### src/rtl/blink_monitor_pkg.sv
// rtl/blink_monitor_pkg.sv - shared state encoding, counter width and helpers for blink_monitor
package blink_monitor_pkg;

  localparam int CNT_W = 26;

  typedef enum logic {
    IDLE    = 1'b0,
    MEASURE = 1'b1
  } state_t;

  // Unsigned distance that never wraps, regardless of operand order.
  function automatic logic [CNT_W-1:0] abs_diff(input logic [CNT_W-1:0] a,
                                                 input logic [CNT_W-1:0] b);
    return (a >= b) ? (a - b) : (b - a);
  endfunction

endpackage

### src/rtl/sync_edge_detect.sv
// rtl/sync_edge_detect.sv - 2-flop synchronizer with registered any-edge pulse
module sync_edge_detect (
  input  logic clk,
  input  logic rst,
  input  logic d,
  output logic edge_pulse
);

  logic s1;
  logic s2;
  logic s3;

  // s1/s2 resolve metastability; s3 holds the previous synchronized level.
  always_ff @(posedge clk) begin
    if (rst) begin
      s1         <= 1'b0;
      s2         <= 1'b0;
      s3         <= 1'b0;
      edge_pulse <= 1'b0;
    end else begin
      s1         <= d;
      s2         <= s1;
      s3         <= s2;
      edge_pulse <= s2 ^ s3;
    end
  end

endmodule

### src/rtl/blink_monitor.sv
// rtl/blink_monitor.sv - measures half-periods of a blink signal, flags tolerance and stuck input
module blink_monitor
  import blink_monitor_pkg::*;
#(
  parameter int CLK_FREQ_HZ = 50000000,
  parameter int BLINK_HZ    = 1,
  parameter int TOL_CYCLES  = 1000
) (
  input  logic             clk,
  input  logic             rst,
  input  logic             sig_in,
  output logic [CNT_W-1:0] half_period,
  output logic             meas_valid,
  output logic             in_range,
  output logic             stuck,
  output logic [15:0]      good_count
);

  localparam longint EXPECTED       = longint'(CLK_FREQ_HZ) / (longint'(2) * longint'(BLINK_HZ));
  localparam longint TIMEOUT_CYCLES = longint'(2) * EXPECTED;
  localparam longint CNT_MAX        = (longint'(1) << CNT_W) - 1;

  if (EXPECTED > CNT_MAX || TIMEOUT_CYCLES > CNT_MAX) begin : g_width_err
    $error("blink_monitor: EXPECTED/TIMEOUT_CYCLES do not fit in the counter width");
  end

  localparam logic [CNT_W-1:0] EXP_C = CNT_W'(EXPECTED);
  localparam logic [CNT_W-1:0] TO_C  = CNT_W'(TIMEOUT_CYCLES);
  localparam logic [CNT_W-1:0] TOL_C = CNT_W'(TOL_CYCLES);

  state_t           state;
  logic [CNT_W-1:0] counter;
  logic             edge_det;
  logic             meas_pending;
  logic             hit;

  sync_edge_detect u_sync (
    .clk        (clk),
    .rst        (rst),
    .d          (sig_in),
    .edge_pulse (edge_det)
  );

  assign hit = (abs_diff(counter, EXP_C) <= TOL_C);

  // meas_valid trails the half_period update by one cycle through meas_pending.
  always_ff @(posedge clk) begin
    if (rst) begin
      state        <= IDLE;
      counter      <= '0;
      half_period  <= '0;
      meas_pending <= 1'b0;
      meas_valid   <= 1'b0;
      in_range     <= 1'b0;
      stuck        <= 1'b0;
      good_count   <= '0;
    end else begin
      meas_valid   <= meas_pending;
      meas_pending <= 1'b0;
      case (state)
        IDLE: begin
          if (edge_det) begin
            counter <= CNT_W'(1);
            stuck   <= 1'b0;
            state   <= MEASURE;
          end
        end
        MEASURE: begin
          // An edge on the timeout cycle still counts as a measurement.
          if (edge_det) begin
            half_period  <= counter;
            in_range     <= hit;
            meas_pending <= 1'b1;
            counter      <= CNT_W'(1);
            if (hit && good_count != 16'hFFFF) begin
              good_count <= good_count + 16'd1;
            end
          end else if (counter == TO_C) begin
            stuck <= 1'b1;
            state <= IDLE;
          end else begin
            counter <= counter + CNT_W'(1);
          end
        end
      endcase
    end
  end

endmodule
### config.mk
export PLATFORM = ihp-sg13g2
export DESIGN_NAME = blink_monitor
export DESIGN_NICKNAME = d
export VERILOG_FILES = /design/src/rtl/blink_monitor_pkg.sv /design/src/rtl/sync_edge_detect.sv /design/src/rtl/blink_monitor.sv
export SDC_FILE = /design/constraint.sdc
export NUM_CORES = 1
export LEC_CHECK = 0
export ABC_AREA = 0
export BUFFER_PORTS_ARGS = -buffer_cell sg13g2_buf_2
export CAP_MARGIN = 25
export CORE_MARGIN = 20
export CORE_UTILIZATION = 55
export DETAILED_ROUTE_END_ITERATION = 12
export GPL_ROUTABILITY_DRIVEN = 1
export PLACE_DENSITY = 0.78
export SLEW_MARGIN = 20
export SYNTH_ARGS = -nofsm -noshare
export SYNTH_HDL_FRONTEND = slang
export SYNTH_SLANG_ARGS = --single-unit
### constraint.sdc
create_clock -name clk -period 4 [get_ports clk]
set_clock_uncertainty 0.1 [all_clocks]
set_input_delay 1.2 -clock clk [delete_from_list [all_inputs] [get_ports clk]]
set_output_delay 1.2 -clock clk [all_outputs]
set_load 0.02 [all_outputs]
# [Yosys cells after proc, flatten, opt, wreduce, memory -nomap -nowiden]
# Index checks and enable logic that the tools add are counted.
[word_totals] reg_bits=77 input_bits=3 output_inout_bits=45 word_cells=45
[op_classes] addsub=4 n_lt_le_gt_ge=2 eq_ne=6 mux=13 bitwise=2 n_reduce_logical=6
[ops] operator="$mux W26" n=4
[ops] operator="$pmux W26 S2" n=1
[ops] operator="$add A26 B1 Y26 const B" n=1
[ops] operator="$eq A26 B26 Y1 const B" n=1
[ops] operator="$ge A26 B25 Y1 const B" n=1
[ops] operator="$le A26 B10 Y1 const B" n=1
[ops] operator="$sub A25 B26 Y26 const A" n=1
[ops] operator="$sub A26 B25 Y26 const B" n=1
[ops] operator="$add A16 B1 Y16 const B" n=1
[ops] operator="$ne A16 B16 Y1 const B" n=1
[ops] operator="$mux W1" n=6
[ops] operator="$reduce_and A3 Y1" n=2
[ops] operator="$ne A2 B1 Y1 const B" n=2
[ops] operator="$pmux W1 S2" n=2
[ops] operator="$reduce_and A2 Y1" n=2
[ops] operator="$ne A3 B2 Y1 const B" n=1
[ops] operator="$ne A2 B2 Y1 const B" n=1
[ops] operator="$reduce_or A2 Y1" n=1
[ops] operator="$logic_and A1 B1 Y1" n=1
[ops] operator="$not A1 Y1" n=1
[ops] operator="$xor A1 B1 Y1" n=1

# [Logic depth before layout (Yosys ltp)]
# Gate-level depths: netlist of run 1.
[depth] word_depth=5 ltp_mapped=12 depth_no_buf=8

# [Modules after synthesis]
# Synthesis of run 1 repeated with hierarchy kept, for this count alone.
[hier_totals] cells_unflattened=527 area_unflattened_um2=8182.9
[modules_own_cells] mod="blink_monitor" n_inst=1 cells_per_inst=517 area_per_inst_um2=7930.7 seq_area_each_um2=3576.2
[modules_own_cells] mod="sync_edge_detect" n_inst=1 cells_per_inst=10 area_per_inst_um2=252.2 seq_area_each_um2=196.0

# [Worst setup path after synthesis of run 1]
# No wires, ideal clock.
[synth_path] path_kind="input port to flip-flop" from="input rst" to="register in_range" setup_ns=0.124 arrival_ns=1.656 t_required_ns=3.776 slack_ns=2.121 stages=4 path_cell_list="buf_4 -> buf_1 -> buf_1 -> nor2_1"
[synth_lines] element="start, declared" line="blink_monitor.sv:10" rtl="input logic rst,"
[synth_lines] element="end signal, assigned" line="blink_monitor.sv:72" rtl="in_range <= hit;"
[synth_lines] element="end, declared" line="blink_monitor.sv:14" rtl="output logic in_range,"
# No word-level cell between the ends.

# [Worst setup path after layout of run 1]
[layout_path] from="register counter[12]" to="register good_count[1]"
[layout_between] elab_chain_cells=5 elab_cells_between_ends=7 cone_classes="add/sub (2); order compare (2); mux (1); reduce/logical (2)"
[layout_rtl] element="start, declared" line="blink_monitor.sv:32" rtl="logic [CNT_W-1:0] counter;"
[layout_rtl] element="start signal, assigned" line="blink_monitor.sv:82" rtl="counter <= counter + CNT_W'(1);"
[layout_rtl] element="$sub A25 B26 Y26 (tied with other cells)" line="blink_monitor_pkg.sv:14" rtl="return (a >= b) ? (a - b) : (b - a);"
[layout_rtl] element="$mux W26 *" line="blink_monitor_pkg.sv:14"
[layout_rtl] element="$le A26 B10 Y1 *" line="blink_monitor.sv:44" rtl="assign hit = (abs_diff(counter, EXP_C) <= TOL_C);"
[layout_rtl] element="$logic_and A1 B1 Y1 *" line="blink_monitor.sv:75" rtl="if (hit && good_count != 16'hFFFF) begin"
[layout_rtl] element="$reduce_and A3 Y1 (no line) *"
[layout_rtl] element="end signal, assigned" line="blink_monitor.sv:76" rtl="good_count <= good_count + 16'd1;"
[layout_rtl] element="end, declared" line="blink_monitor.sv:16" rtl="output logic [15:0] good_count"
# Every way passes the cells marked *; elsewhere a longest branch is shown, timed or not.
# A chain may end at the register's enable or synchronous reset.

==> flow_summary_export.csv, run 1 <==
group,metric,value,unit
status,status,"complete, but fails checks",
status,failed_checks,"fanout limit",
final_layout,most-common-layout-cells,"dfrbpq_1, tiehi, nand2_1",
pwr,cellPowerDensity,175,nW/µm²
job,drv_cap,0,
clock_tree,worst_setup_hold_path_clk_slew,40,ps
grt,first_pass_grt_wire_length,22600,µm
clock_tree,clock_tree.root_cell,"buf_4",
setup_path,slowest_delay,270,ps
floorplanning,die_height,160,µm
placed_design,placed_cells_incl_taps,616,
final_layout,final_layout_size_suffix_gt1_share,10.5,%
detailed_routing,drt-wirelength-per-cell,22.0,µm
worst_hold_path,hold_class,"flip-flop to flip-flop",
detailed_routing,first_iter_violations,170,
detailed_routing,detail_route.wirelength,14000,µm
final_layout,combined_area_of_the_multi_input_logic_cells,3550,µm²
detailed_routing,firstDrtPassIters,4,
grt,grt_antenna_before_repair,0,
floorplanning,core.rowCount,31,
floorplanning,design.die.area,25700,µm²
worst_hold_path,min_from,"meas_pending",
sta,max-slew-margin-rel,86.2,%
sta,slew_at_the_pin_closest_to_its_max_slew_limit,347,ps
sta,fmax,0.415,GHz
final_layout,nNetsFinal,638,
clock_tree,cts_hold_buf,0,
setup_path,critical_path.n_buffers_inverters,2,
synthesis,syn_std_cell_area,7960,µm²
clock_tree,worst_skew_pair.late_latency,330,ps
final_layout,registers_with_the_most_flip_flops,"counter (26), half_period (26), good_count (16)",
sta,timing.final.hold_violations,0,
floorplanning,tapcell.inserted,0,
detailed_routing,number_of_vias_after_detailed_routing,3735,
floorplanning,pin_count,48,
synthesis,synthCells,508,
setup_path,timing.critical_path.to_type,"flip-flop",
synthesis,ys_seq_elements,77,
setup_path,cp_top_family,"simple AND/OR/NAND/NOR gates",
final_layout,insertedDiodeCount,0,
clock_tree,cts-htree-levels,4,
pwr,power_leakage,0.351,µW
synthesis,synth.lib_cells_used.distinct,33,
final_layout,final-seq-area,3770,µm²
detailed_routing,antenna_violating_nets_post_route,0,
sta,grt_setup_unrepaired,"no",
sta,setup-violations-final,0,
sta,final.min_clock_period,2410,ps
sta,fin_tns_setup,0,ps
pwr,ir_drop,1800,µV
placed_design,post-place-ws,1650,ps
synthesis,syn_area_per_cell,15.7,µm²
placed_design,hpwl,10900,µm
sta,final.period_utilization,60.3,%
grt,maximum_number_of_pins_on_one_net_before_global_route_repair,17,
setup_path,worst-setup-path-type,"flip-flop to flip-flop",
setup_path,critPathMaxFanout,8,
floorplanning,dieWidth,160,µm
sta,post-route-worst-setup-slack,1590,ps
clock_tree,clock_path_buffers,2,
synthesis,synth_sequential_area_ratio,47.4,%
setup_path,crit-reg2reg-launch,"counter[12]",
setup_path,data_required_time_of_the_worst_path,4120,ps
floorplanning,initial_core_utilization,56.6,%
grt,global_route.overflow_total,0,
detailed_routing,drc,0,
clock_tree,cts_tree,"done",
clock_tree,post_cts.resized_instances,0,
grt,grt_pass1_vias,3703,
placed_design,io_buffer_count,47,
final_layout,fill_cells,733,
clock_tree,cts_inserted_buffers,17,
sta,drv_fanout,1,
sta,final_max_slew_viol_count,0,
grt,groute.usage.overall,7.51,%
setup_path,worst_setup_path_startpoint,"counter[12]",
setup_path,crit_path_start_kind,"flip-flop",
detailed_routing,viasPerCell,5.87,
setup_path,critPathSlowestCell,"dfrbpq_1",
final_layout,finish.cell_count_without_fillers,636,
clock_tree,clock_sinks,77,
final_layout,synthToLayoutAreaGrowth,13.7,%
clock_tree,cts_setup_buffers,0,
placed_design,gp_routability_congestion,0.519,
floorplanning,fp.coreArea,14100,µm²
synthesis,yosys_warnings,1,
setup_path,worstPathArrival,2530,ps
setup_path,timing.critical_path.cells,"nand4_1, a22oi_1, a21oi_2, or4_1, nand2b_1, a22oi_1, buf_1, buf_1, nand4_1, mux2_1",
[worst paths after layout]
path	endpoint	slack [ps]	cells past startpoint
max	good_count[1]	1590	10
min	meas_valid	160	1
min reg2reg	meas_valid	160	1
max reg2reg	good_count[1]	1590	10
[layer usage]
metal | track usage, % | vias to the layer above | wire (µm)
Metal5 | 0 | - | 92
Metal4 | 0.229 | 8 | 667
Metal3 | 11.3 | 131 | 5740
Metal2 | 19.5 | 1642 | 7470
Metal1 | - | 1954 | -
[through the flow]
step / hold WS (ps) / area [µm²] / power [µW] / utilization (%)
after floorplan: 146 / 8510 / 1080 / -
after global placement: 152 / 8640 / 1090 / 61.4
after detailed placement: 152 / 8640 / 1090 / 61.4
after CTS: 161 / 9050 / 1590 / 64.3
after global routing: 164 / 9050 / 1630 / 64.3
final: 160 / 9050 / 1580 / 64.3
[kinds of logic after synthesis]
group           count (synthesis)  synth area share (%)
compound gates                 81                  10.1
xor+xnor                       24                  4.38
buf+inv                        66                  7.93
flops                          77                  47.4
mux                            13                  2.96
other cells                     1                0.0912
simple gates                  246                  27.1
[area by class of cell]
| class | count | area share, % |
|---|---|---|
| inverter | 20 | 1.20 |
| multi-input combinational | 364 | 39.2 |
| clock buffer | 17 | 4.33 |
| tie | 77 | 6.18 |
| clock inverter | 3 | 0.180 |
| timing repair buffer | 78 | 7.20 |
| sequential | 77 | 41.7 |
[synthesized netlist by cell type (all sizes together)]
master	count	share of area [%]
nor3	10	1.1
o21ai	20	2.3
nand4	21	2.9
a21oi	45	5.3
nor4	9	1.4
buf	46	6.6
inv	20	1.4
and4	8	1.5
a221oi	7	1.3
nand2b	5	0.57
and2	12	1.4
or4	3	0.55
xor2	5	0.91
dfrbpq	77	47
and3	4	0.64
nand3	16	1.8
mux2	13	3.0
tiehi	1	0.091
or2	4	0.46
nand3b	3	0.48
nor2	57	5.2
nand2	71	6.5
xnor2	19	3.5
or3	2	0.32
a22oi	5	0.68
nor2b	21	2.4
a21o	4	0.64
[power breakdown]
group          switching, µW  total [µW]  internal (µW)
clock                    201         505            303
combinational           24.1        31.9           7.81
sequential              2.35        1050           1040
total                    227        1580           1360
No activity file was read; power rests on OpenSTA's default activity.
==> run 2: changes to the inputs <==
Settings changed: ABC_AREA 0 to 1.
Clock period 4 ns to 2.4 ns, I/O delays scaled along.
==> flow_summary_export.csv, run 2 <==
group,metric,value,unit
status,status,"complete, but fails checks",
status,failed_checks,"fanout limit",
synthesis,syn_std_cell_area,7930,µm²
grt,first_pass_grt_wire_length,25000,µm
detailed_routing,drt-wirelength-per-cell,21.1,µm
sta,slew_at_the_pin_closest_to_its_max_slew_limit,258,ps
synthesis,yosysMostFrequentCell,"nand2_1",
clock_tree,clock_tree.root_cell,"buf_4",
setup_path,r2r_cells,14,
sta,drv_fanout,1,
detailed_routing,antenna_violating_nets_post_route,0,
final_layout,registers_with_the_most_flip_flops,"counter (26), half_period (26), good_count (16)",
detailed_routing,first_iter_violations,241,
final_layout,nNetsFinal,746,
setup_path,crit-reg2reg-launch,"good_count[0]",
floorplanning,pin_count,48,
clock_tree,cts_inserted_buffers,17,
floorplanning,core.rowCount,31,
final_layout,layout_commonest_cell,"nand2_1",
clock_tree,cts-htree-levels,4,
grt,grt_pass1_vias,3987,
setup_path,regToRegEndpoint,"good_count[8]",
synthesis,synth.top_cell.area_share,47.6,%
synthesis,synthCells,583,
final_layout,most-common-layout-cells,"nand2_1, nor2_1, dfrbpq_1, tiehi, inv_1",
floorplanning,tapcell.inserted,0,
synthesis,syn_area_per_cell,13.6,µm²
setup_path,worstPathArrival,2390,ps
setup_path,data_required_time_of_the_worst_path,2520,ps
final_layout,synthToLayoutAreaGrowth,18.9,%
floorplanning,dieWidth,160,µm
final_layout,finish.cell_count_without_fillers,744,
clock_tree,worst_skew_pair.late_latency,340,ps
detailed_routing,drc,0,
worst_hold_path,min_path_cells,1,
detailed_routing,number_of_vias_after_detailed_routing,4204,
synthesis,yosys_warnings,1,
placed_design,io_buffer_count,47,
synthesis,synth_sequential_area_ratio,47.6,%
pwr,cellPowerDensity,283,nW/µm²
grt,maximum_number_of_pins_on_one_net_before_global_route_repair,17,
synthesis,ys_seq_elements,77,
sta,max-slew-margin-rel,89.7,%
sta,final_max_slew_viol_count,0,
pwr,power_leakage,0.321,µW
final_layout,final_layout_size_suffix_gt1_share,12.0,%
floorplanning,initial_core_utilization,56.6,%
floorplanning,design.die.area,25600,µm²
synthesis,netlist.top_cell.by_area,"dfrbpq_1",
detailed_routing,viasPerCell,5.65,
setup_path,crit_path_start_kind,"flip-flop",
placed_design,placed_cells_incl_taps,711,
synthesis,synth.lib_cells_used.distinct,27,
synthesis,synth_top_flop_cell,"dfrbpq_1",
setup_path,timing.critical_path.to_type,"flip-flop",
sta,timing.final.hold_violations,0,
clock_tree,clock_sinks,77,
floorplanning,fp.coreArea,14000,µm²
placed_design,gp_routability_congestion,0.483,
final_layout,insertedDiodeCount,0,
detailed_routing,firstDrtPassIters,4,
synthesis,synth.area.top_cells,"dfrbpq_1, nand2_1, nor2_1",
grt,global_route.overflow_total,0,
detailed_routing,detail_route.wirelength,15700,µm
worst_hold_path,min_from,"meas_pending",
worst_hold_path,hold_path_end,"meas_valid",
clock_tree,worst_setup_hold_path_clk_slew,30,ps
clock_tree,cts_tree,"done",
pwr,ir_drop,3790,µV
sta,final.min_clock_period,2270,ps
sta,fin_tns_setup,0,ps
sta,final.period_utilization,94.6,%
synthesis,synth_top_cells_by_count,"nand2_1, nor2_1, dfrbpq_1, inv_1, a21oi_1",
setup_path,timing.reg2reg.setup_slack,130,ps
worst_hold_path,hold_class,"flip-flop to flip-flop",
placed_design,hpwl,12100,µm
clock_tree,cts_hold_buf,0,
floorplanning,die_height,160,µm
setup_path,critPathMaxFanout,6,
grt,groute.usage.overall,8.44,%
clock_tree,clock_path_buffers,2,
setup_path,worst-setup-path-type,"flip-flop to flip-flop",
grt,grt_antenna_before_repair,0,
sta,setup-violations-final,0,
sta,fmax,0.441,GHz
job,drv_cap,0,
-- run 2: changes by cell type in the layout (fill, tap and decap cells not counted), moves of 20 or more --
cell,previous run,this run
nor3_1,10,42
inv_1,23,67
nor2_1,57,80
a21oi_1,43,63
nand3_1,16,38
nand2_1,71,95
-- run 2: repair_timing --
action | in CTS | in global routing
cloned | 0 | 0
setup buffers | 1 | 12
resized for setup | 0 | 2
pin swaps | 1 | 6
endpoints found under the setup margin | 1 | 15
-- run 2: critical path, cell delays in order (launching register included) --
cell and delay, ps:
dfrbpq_1 250, nand3_1 210, nor3_2 160, nand3_1 190, nor2b_2 120, nand3_1 160, nor3_2 160, nand3_1 160
buf_1 120, nor3_2 160, nor2_2 100, buf_1 110, nand2_1 50, nand2_1 50, nor2_1 60
-- run 2: report_power, final --
group          switching, µW  internal (µW)  total (µW)
Clock                    344            506         850
Sequential              3.64           1750        1750
Combinational           50.9           16.8        67.8
-- run 2: layout make-up --
class                   count  area, µm²
multi-input cells         415       3580
tie cells                  77        559
clock inverters             3       16.3
fillers                   742       4570
inverters                  64        348
clock buffers              17        392
flip-flops and latches     77       3770
repair buffers             91        766
-- run 2: kinds of logic after synthesis --
kind of cell           share of synthesized area [%]
XOR/XNOR                                        1.28
AO/OA/AOI/OAI                                   11.7
AND/OR/NAND/NOR                                 32.1
flip-flops                                      47.6
buffers and inverters                           7.30
other                                         0.0915
-- run 2: how the worst max path moves through the flow --
stage / startpoint / end / slack (ps) / cells after the start
4_1_cts: good_count[0] / good_count[5] / 80 / 13
5_1_grt: good_count[0] / good_count[8] / -70 / 14
3_5_place_dp: good_count[0] / good_count[10] / 30 / 13
2_1_floorplan: good_count[0] / good_count[0] / 410 / 12
3_3_place_gp: good_count[0] / good_count[7] / 260 / 12
6_report: good_count[0] / good_count[8] / 130 / 14
-- run 2: metal layers --
metal   GRT usage [%]  routed length [µm]  vias to the layer above
Metal5              0                   7                        -
Metal4          0.176                 833                        2
Metal3           12.3                6410                      163
Metal2           22.6                8480                     1829
Metal1              -                   -                     2210
-- run 2: through the flow --
step	hold WS, ps	area [µm²]	utilization, %	total power (µW)	setup WS (ps)
after global placement	149	8910	63.6	1830	261
after CTS	168	9320	66.6	2680	82.1
after floorplan	146	8480	-	1810	406
final	167	9430	67.3	2670	130
after global routing	170	9430	67.3	2740	-66.2
after detailed placement	154	8910	63.6	1830	29.4
==> run 3: changes to the inputs <==
Settings changed: PLACE_DENSITY 0.78 to 0.89, SYNTH_HIERARCHICAL from default to 1.
==> flow_summary_export.csv, run 3 <==
group,metric,value,unit
pwr,ir_drop,3900,µV
placed_design,io_buffer_count,47,
sta,final_max_slew_viol_count,0,
sta,post-route-worst-setup-slack,117,ps
synthesis,synthXorXnorAreaFrac,2.28,%
sta,fmax,0.438,GHz
synthesis,yosys_warnings,4,
detailed_routing,metal2Wirelength,8670,µm
final_layout,layout_commonest_cell,"nand2_1",
setup_path,slowest_delay,260,ps
synthesis,synth.top_cell.area_share,45.7,%
sta,drv_fanout,1,
sta,final.min_clock_period,2280,ps
setup_path,worstPathArrival,2400,ps
synthesis,synth_sequential_area_ratio,45.7,%
synthesis,synthCells,602,
synthesis,synth_compound_area_share,10.9,%
floorplanning,tapcell.inserted,0,
final_layout,synthToLayoutAreaGrowth,16.6,%
sta,timing.final.hold_violations,0,
synthesis,synth_top_flop_cell,"dfrbpq_1",
detailed_routing,dr_wl_metal4,1090,µm
grt,global_route.overflow_total,0,
clock_tree,clock_path_buffers,2,
pwr,power_leakage,0.345,µW
floorplanning,pin_count,48,
setup_path,crit_path_start_kind,"flip-flop",
setup_path,timing.critical_path.cells,"nand3_1, nor2_2, nand3_1, nor3_2, nand3_1, nor3_2, nand3_1, nor3_2, nor2_2, inv_4, nor2_2, buf_2, nand2_1, nand2_1, nor2_1",
grt,grt_antenna_before_repair,0,
synthesis,syn_std_cell_area,8260,µm²
pwr,total_power,2670,µW
pwr,power.switching_fraction,14.9,%
worst_hold_path,hold_class,"flip-flop to flip-flop",
detailed_routing,viasPerCell,5.93,
detailed_routing,number_of_vias_after_detailed_routing,4468,
placed_design,post-place-ws,-38.5,ps
job,drv_cap,0,
detailed_routing,top_layer,"Metal5",
final_layout,final-seq-area,3770,µm²
pwr,pwr-share-clk,31.7,%
pwr,cell_internal_pwr,2270,µW
final_layout,post-route-util,67.2,%
setup_path,crit_path_frequent_cell,"nand3_1",
clock_tree,cts-htree-levels,4,
synthesis,yosysMostFrequentCell,"nand2_1",
floorplanning,dieWidth,163,µm
detailed_routing,firstDrtPassIters,4,
sta,final.period_utilization,95.1,%
status,failed_checks,"fanout limit",
detailed_routing,wl_metal3,7070,µm
setup_path,timing.critical_path.to_type,"flip-flop",
sta,setup-violations-final,0,
setup_path,data_required_time_of_the_worst_path,2520,ps
sta,fin_tns_setup,0,ps
clock_tree,cts_inserted_buffers,17,
synthesis,synth_mux_area_share,0,%
detailed_routing,drt-wirelength-per-cell,22.4,µm
synthesis,largest_family_of_logic_cells_by_synthesized_area,"simple AND/OR/NAND/NOR gates",
detailed_routing,detail_route.wirelength,16900,µm
final_layout,final_layout_size_suffix_gt1_share,15.1,%
grt,maximum_number_of_pins_on_one_net_before_global_route_repair,17,
floorplanning,design.die.area,26400,µm²
synthesis,post_synth_and_or_nand_nor_area_fraction,32.7,%
floorplanning,core.rowCount,31,
grt,groute.usage.overall,8.75,%
setup_path,critPathMaxFanout,6,
clock_tree,cts_tree,"done",
status,status,"complete, but fails checks",
floorplanning,die_height,163,µm
clock_tree,clock_sinks,77,
final_layout,insertedDiodeCount,0,
synthesis,netlist.top_cell.by_area,"dfrbpq_1",
clock_tree,worst_setup_hold_path_clk_slew,30,ps
sta,slew_at_the_pin_closest_to_its_max_slew_limit,371,ps
floorplanning,initial_core_utilization,57.6,%
grt,first_pass_grt_wire_length,26500,µm
pwr,cellPowerDensity,277,nW/µm²
detailed_routing,antenna_violating_nets_post_route,0,
placed_design,hpwl,13100,µm
final_layout,combined_area_of_the_multi_input_logic_cells,3800,µm²
synthesis,syn_area_per_cell,13.7,µm²
setup_path,worst-setup-path-type,"flip-flop to flip-flop",
synthesis,ys_seq_elements,77,
final_layout,fill_cells,698,
setup_path,critPathSlowestCell,"dfrbpq_1",
synthesis,synth_top_cells_by_count,"nand2_1, nor2_1, dfrbpq_1, inv_1, a21oi_1",
final_layout,finish.cell_count_without_fillers,753,
clock_tree,worst_skew_pair.late_latency,340,ps
synthesis,synth.area.top_cells,"dfrbpq_1, nand2_1, nor2_1",
placed_design,gp_routability_congestion,0.502,
grt,grt_pass1_vias,4228,
detailed_routing,drc,0,
synthesis,synth.lib_cells_used.distinct,27,
clock_tree,clock_tree.root_cell,"buf_4",
pwr,power_switching,398,µW
detailed_routing,first_iter_violations,386,
clock_tree,cts_hold_buf,0,
final_layout,most-common-layout-cells,"nand2_1, nor2_1, dfrbpq_1, tiehi, inv_1",
final_layout,nNetsFinal,755,
placed_design,placed_cells_incl_taps,725,
pwr,combinationalPowerShare,2.8,%
floorplanning,fp.coreArea,14300,µm²
sta,max-slew-margin-rel,85.2,%
final_layout,registers_with_the_most_flip_flops,"counter (26), half_period (26), good_count (16)",
pwr,power.share.sequential,65.5,%
==> run 3: routing by layer <==
layer,global-route usage [%],vias up
Metal1,-,2235
Metal5,0,-
Metal3,13.0,206
Metal2,23.1,2015
Metal4,0.139,12
==> run 3: cell type report <==
class,count,share of cell area (%)
Inverter,73,4.20
Clock buffer,17,4.07
Multi-Input combinational cell,424,39.5
Sequential cell,77,39.2
Clock inverter,3,0.170
Tie cell,77,5.80
Timing Repair Buffer,82,7.12
==> run 3: repair_timing <==
action,in CTS,in global routing
setup endpoints to repair,10,10
resized for setup,0,7
setup buffers,2,6
pin swaps,2,5
==> run 3: logic make-up (layout without fill, tap and decap cells) <==
kind of cell,after synthesis,in the layout
other cells,2,77
flops,77,77
compound gates,95,95
xor+xnor,13,13
buf+inv,99,175
simple gates,316,316
==> run 3: path summary, 6_finish.rpt <==
path,from,end,slack [ps],depth (start not counted)
min reg2reg,u_sync/s1,u_sync/s2,160,1
max reg2reg,good_count[0],good_count[2],120,15
min,u_sync/s1,u_sync/s2,160,1
max,good_count[0],good_count[2],120,15
==> run 3: metrics by stage <==
stage	hold WS [ps]	instance area (µm²)
floorplan	143	8810
global placement	153	9140
detailed placement	152	9140
CTS	166	9570
global route	168	9630
finish	164	9630
==> run 3: critical path, delay by kind of cell, from the launching register on <==
family                 cells  cell delay, ps
AND/OR/NAND/NOR           13            1630
buffers and inverters      2             160
flip-flops                 1             260
==> run 3: power by group through the flow <==
stage	combinational, µW	clock, µW	sequential [µW]
floorplan	51.2	0	1770
global placement	68.6	0	1770
detailed placement	70.3	0	1770
CTS	70.7	859	1750
global route	84.0	909	1750
finish	74.8	846	1750
